File: src/rtl/powerup_scheduler.sv
// Frame-paced round-robin scheduler for one shared power-up slot, with a
// global cooldown and a slowly recharging energy pool charged per grant.
module powerup_scheduler #(
    parameter int unsigned N_REQ           = 3,
    parameter int unsigned ACTIVE_FRAMES   = 300,
    parameter int unsigned COOLDOWN_FRAMES = 600,
    parameter int unsigned ENERGY_MAX      = 15,
    parameter int unsigned COST            = 5,
    parameter int unsigned RECHARGE_FRAMES = 60,
    parameter int unsigned ENERGY_W        = 4
) (
    input  logic                clk,
    input  logic                rst,
    input  logic                frame,
    input  logic [N_REQ-1:0]    req,
    input  logic [N_REQ-1:0]    abort,
    output logic [N_REQ-1:0]    grant,
    output logic [N_REQ-1:0]    active,
    output logic [N_REQ-1:0]    pending,
    output logic [ENERGY_W-1:0] energy,
    output logic                available,
    output logic [1:0]          state_o
);

    localparam int unsigned TMAX = (ACTIVE_FRAMES > COOLDOWN_FRAMES) ? ACTIVE_FRAMES : COOLDOWN_FRAMES;
    localparam int unsigned TW   = $clog2(TMAX + 2);
    localparam int unsigned RW   = $clog2(RECHARGE_FRAMES + 1);
    localparam int unsigned IW   = (N_REQ > 1) ? $clog2(N_REQ) : 1;

    typedef enum logic [1:0] {
        IDLE     = 2'd0,
        ACTIVE   = 2'd1,
        COOLDOWN = 2'd2
    } state_t;

    state_t            state;
    logic [TW-1:0]     timer;
    logic [RW-1:0]     rcnt;
    logic [IW-1:0]     rr;

    logic              sel_found;
    logic [IW-1:0]     sel_idx;
    logic [N_REQ-1:0]  sel_vec;
    logic              do_grant;
    logic [N_REQ-1:0]  grant_vec;
    logic              recharge_step;
    logic              recharge_tick;
    logic              end_active;
    logic              energy_ok;

    // Round-robin pick: lowest pending index above rr wins, else lowest at or below rr.
    always_comb begin
        sel_found = 1'b0;
        sel_idx   = '0;
        for (int i = N_REQ - 1; i >= 0; i--) begin
            if (pending[i] && (IW'(i) <= rr)) begin
                sel_found = 1'b1;
                sel_idx   = IW'(i);
            end
        end
        for (int i = N_REQ - 1; i >= 0; i--) begin
            if (pending[i] && (IW'(i) > rr)) begin
                sel_found = 1'b1;
                sel_idx   = IW'(i);
            end
        end
    end

    assign sel_vec       = N_REQ'(1) << sel_idx;
    assign energy_ok     = (energy >= ENERGY_W'(COST));
    assign do_grant      = (state == IDLE) && frame && sel_found && energy_ok;
    assign grant_vec     = do_grant ? sel_vec : '0;
    assign recharge_step = frame && (state != ACTIVE);
    assign recharge_tick = recharge_step && (rcnt == RW'(RECHARGE_FRAMES - 1));
    assign end_active    = ((abort & active) != '0) || (frame && (timer <= TW'(1)));

    assign available = (state == IDLE) && energy_ok;
    assign state_o   = state;

    always_ff @(posedge clk or negedge rst) begin
        if (!rst) begin
            state   <= IDLE;
            grant   <= '0;
            active  <= '0;
            pending <= '0;
            energy  <= ENERGY_W'(ENERGY_MAX);
            rcnt    <= '0;
            timer   <= '0;
            rr      <= IW'(N_REQ - 1);
        end else begin
            grant   <= '0;
            // Requests for the running index are dropped; a grant clears its own bit.
            pending <= (pending | (req & ~active)) & ~grant_vec;

            if (recharge_step) begin
                rcnt <= recharge_tick ? '0 : rcnt + RW'(1);
            end

            // Grant is checked against pre-recharge energy; both can land on one frame.
            if (do_grant) begin
                energy <= energy - ENERGY_W'(COST) + ENERGY_W'(recharge_tick);
            end else if (recharge_tick && (energy != ENERGY_W'(ENERGY_MAX))) begin
                energy <= energy + ENERGY_W'(1);
            end

            case (state)
                IDLE: begin
                    if (do_grant) begin
                        grant  <= grant_vec;
                        active <= grant_vec;
                        timer  <= TW'(ACTIVE_FRAMES);
                        rr     <= sel_idx;
                        state  <= ACTIVE;
                    end
                end
                ACTIVE: begin
                    if (end_active) begin
                        active <= '0;
                        if (COOLDOWN_FRAMES == 0) begin
                            timer <= '0;
                            state <= IDLE;
                        end else begin
                            timer <= TW'(COOLDOWN_FRAMES);
                            state <= COOLDOWN;
                        end
                    end else if (frame) begin
                        timer <= timer - TW'(1);
                    end
                end
                COOLDOWN: begin
                    if (frame) begin
                        if (timer <= TW'(1)) begin
                            timer <= '0;
                            state <= IDLE;
                        end else begin
                            timer <= timer - TW'(1);
                        end
                    end
                end
                default: begin
                    active <= '0;
                    timer  <= '0;
                    state  <= IDLE;
                end
            endcase
        end
    end

endmodule

File: config.mk
export PLATFORM = ihp-sg13g2
export DESIGN_NAME = powerup_scheduler
export DESIGN_NICKNAME = d
export VERILOG_FILES = /design/src/rtl/powerup_scheduler.sv
export SDC_FILE = /design/constraint.sdc
export NUM_CORES = 1
export LEC_CHECK = 0
export BUFFER_PORTS_ARGS = -buffer_cell sg13g2_buf_2
export CORE_MARGIN = 20
export CORE_UTILIZATION = 30
export DETAILED_ROUTE_END_ITERATION = 6
export PLACE_DENSITY_LB_ADDON = 0.25
export SETUP_SLACK_MARGIN = 0.1
export SLEW_MARGIN = 10
export SYNTH_ARGS = -nofsm -noshare
export SYNTH_HDL_FRONTEND = slang
export SYNTH_SLANG_ARGS = --single-unit
File: constraint.sdc
create_clock -name clk -period 1.5 [get_ports clk]
set_input_delay 0.45 -clock clk [delete_from_list [all_inputs] [get_ports clk]]
set_output_delay 0.45 -clock clk [all_outputs]
set_load 0.05 [all_outputs]
==> results_dict.tcl <==
set metrics [dict create \
    rsz0062_at_grt "no" \
    viasPerCell 6.38 \
    total_power_w 0.00438 \
    cp.arrival_ns 1.43 \
    dr_wl_metal4_um 300 \
    max_stage_delay_ns 0.24 \
    ir_drop_mv 11.3 \
    ctsLongestPathBuffers 2 \
    core_area_um2 11000 \
    leakagePower_nw 443 \
    fp.dieH_um 148 \
    fp-row-count 27 \
    yosysSeqAreaShare_pct 46.3 \
    r2r-start "timer[6]" \
    postCtsHoldBufs 0 \
    drt_wl_total_mm 7.07 \
    cp_slowest_cell "nor4_2" \
    post_dp_cell_area_um2 3870 \
    grt_pass1_wl_mm 11.3 \
    place_congestion 0.481 \
    drcViolationCount 0 \
    power.density_nw_per_um2 1070 \
    run_status "complete, no violations" \
    drv_fanout 0 \
    drv_slew 0 \
    setup_tns_ns 0 \
    metal3WireLength_mm 3.10 \
    cp_top_family "simple AND/OR/NAND/NOR gates" \
    diodes 0 \
    port_buffers 24 \
    synth.top_cell.area_share_pct 46.3 \
    synth_cell_types 31 \
    drt_iter0_drc 100 \
    ys_warn_count 1 \
    ios 25 \
    clkTransAtPathRegs_ns 0.04 \
    path_cells "nor4_2, nand4_1, buf_1, a221oi_1, buf_2, or4_1, nand3_1" \
    grt.overflow.total 0 \
    critPathKind "reg -> reg" \
    metal2Wirelength_mm 3.66 \
    drive_gt1_share_pct 17.1 \
    dr.pass1.iters 4 \
    cts_sinks 33 \
    hold_class "reg -> reg" \
    dr_total_vias 1831 \
    yosysTopAreaCell "dfrbpq_1" \
    fmax_mhz 754 \
    cp-startpoint "timer[6]" \
    synth_area_um2 3490 \
    finalHoldViolCount 0 \
    routedWlPerCell_um 24.6 \
    first_global_vias 1872 \
    dieWidth_um 148 \
    antenna_found_initial 0 \
    setup_viol 0 \
    numCtsBuffers 9 \
    tap-cell-count 0 \
    synth_cells 223 \
    cp-start-kind "flop" \
    cap_violations 0 \
    clock_skew_ns 0.0104 \
    cts_tree "built" \
    crit_required_ns 1.60 \
    fin_crit_sh_pct 88.4 \
    cts-root-buf "buf_4" \
    yosys_register_bits 33 \
    hp-start "rcnt[4]" \
    drtAntennaViolNets 0 \
    grt.total_usage_pct 4.61 \
    synth_area_leaders "dfrbpq_1 46%, nand3_1 5.5%, o21ai_1 4.9%, nor2_1 4.4%, or4_1 4.2%" \
    syn_area_per_cell_um2 15.6 \
    clock_latency_ns 0.23 \
    worst-path-buf-inv 2 \
    die-area_um2 21900 \
    synth_nets 232 \
    start_util_pct 31.8 \
    nets 291 \
    areaGrowthSynthToFinish_pct 17.6 \
    tightest_slew_ns 0.239 \
    crit_fanout 5 \
    fillers 728 \
    fin_crit_ns 1.33 \
    grt_max_degree 9 \
    critical_path.endpoint_type "flop" \
    htreeDepth 3 \
    dp_hpwl_mm 5.34 \
    max_slew_margin_pct 90.5 \
    stdcell_area_um2 4100 \
]
==> power by group <==
group | switching [W] | total (W) | internal [W]
registers | 0.000225 | 0.00194 | 0.00171
clock network | 0.000232 | 0.000466 | 0.000234
logic | 0.00115 | 0.00197 | 0.000816
total | 0.00161 | 0.00438 | 0.00276
==> cell usage after synthesis (all sizes together) <==
cell type,instances
a21o,11
a22oi,7
nand2b,6
and4,3
o21ai,19
or4,10
dfrbpq,33
and2,4
nor3,5
a221oi,4
nor2,21
nand4,6
nand3b,4
inv,15
nor2b,5
mux2,1
buf,8
nand2,12
and3,3
nand3,21
or2,3
xor2,1
a21oi,13
xnor2,4
nor4,4
==> layer usage <==
layer / share of wire (%) / global-route usage (%)
Metal2: 52 / 11.9
Metal3: 44 / 7.05
Metal4: 4.2 / 0.107
Metal5: 0.099 / 0
==> stage by stage <==
step	hold WS [ns]	std cells	worst slack (ns)	util, %
after floorplan	0.268	223	0.107	-
after global placement	0.288	268	0.0505	35.3
after detailed placement	0.292	268	0.0497	35.3
after CTS	0.302	285	0.155	37.1
after global routing	0.314	287	0.106	37.4
final	0.301	287	0.174	37.4
==> cell type report <==
class | count | area (µm²) | share of cell area (%)
inverter | 15 | 81.6 | 1.99
multi-input combinational | 167 | 1720 | 42.0
clock buffer | 9 | 131 | 3.18
timing repair buffer | 56 | 510 | 12.4
clock inverter | 7 | 38.1 | 0.928
sequential | 33 | 1620 | 39.5
==> final timing paths <==
kind | end | slack, ns | depth (start not counted)
worst max-delay path | timer[8] | 0.17 | 7
max in group asynchronous | active[2] | 0.76 | 2
worst min register to register | rcnt[4] | 0.30 | 1
min in group asynchronous | grant[0] | 0.46 | 1
worst max register to register | timer[8] | 0.17 | 7
worst min-delay path | rcnt[4] | 0.30 | 1
==> flip-flops by register name, summed over array words and instances, names as in the netlist <==
signal   flops
timer       10
active       3
state_o      2
rcnt         6
rr           2
energy       4
pending      3
grant        3
==> kinds of logic after synthesis <==
group | synth area share [%]
compound gates | 16.3
xor+xnor | 2.08
buf+inv | 4.32
flops | 46.3
mux | 0.520
simple gates | 30.4
==> worst reg2reg max path: cells and delay by family, from the launching register on <==
| family | cells | stage delay (ns) |
|---|---|---|
| AO/OA/AOI/OAI | 1 | 0.14 |
| buffers and inverters | 2 | 0.24 |
| flip-flops | 1 | 0.21 |
| AND/OR/NAND/NOR | 4 | 0.61 |
==> cells in the final DEF, fill, tap and decap left out, types with 11 or more instances in the layout <==
cell,Yosys,final
nor2_1,21,21
buf_1,2,26
a21oi_1,12,12
nand3_1,21,21
o21ai_1,19,19
nand2_1,11,11
a21o_1,11,11
dfrbpq_1,33,31
buf_2,6,26
inv_1,15,22
==> repair_timing <==
item	CTS	global route
pin swaps	0	2
endpoints found under the setup margin	1	9
gates resized for setup	3	2
setup buffers	1	2
Note: power is estimated with default switching activity, not from simulation.
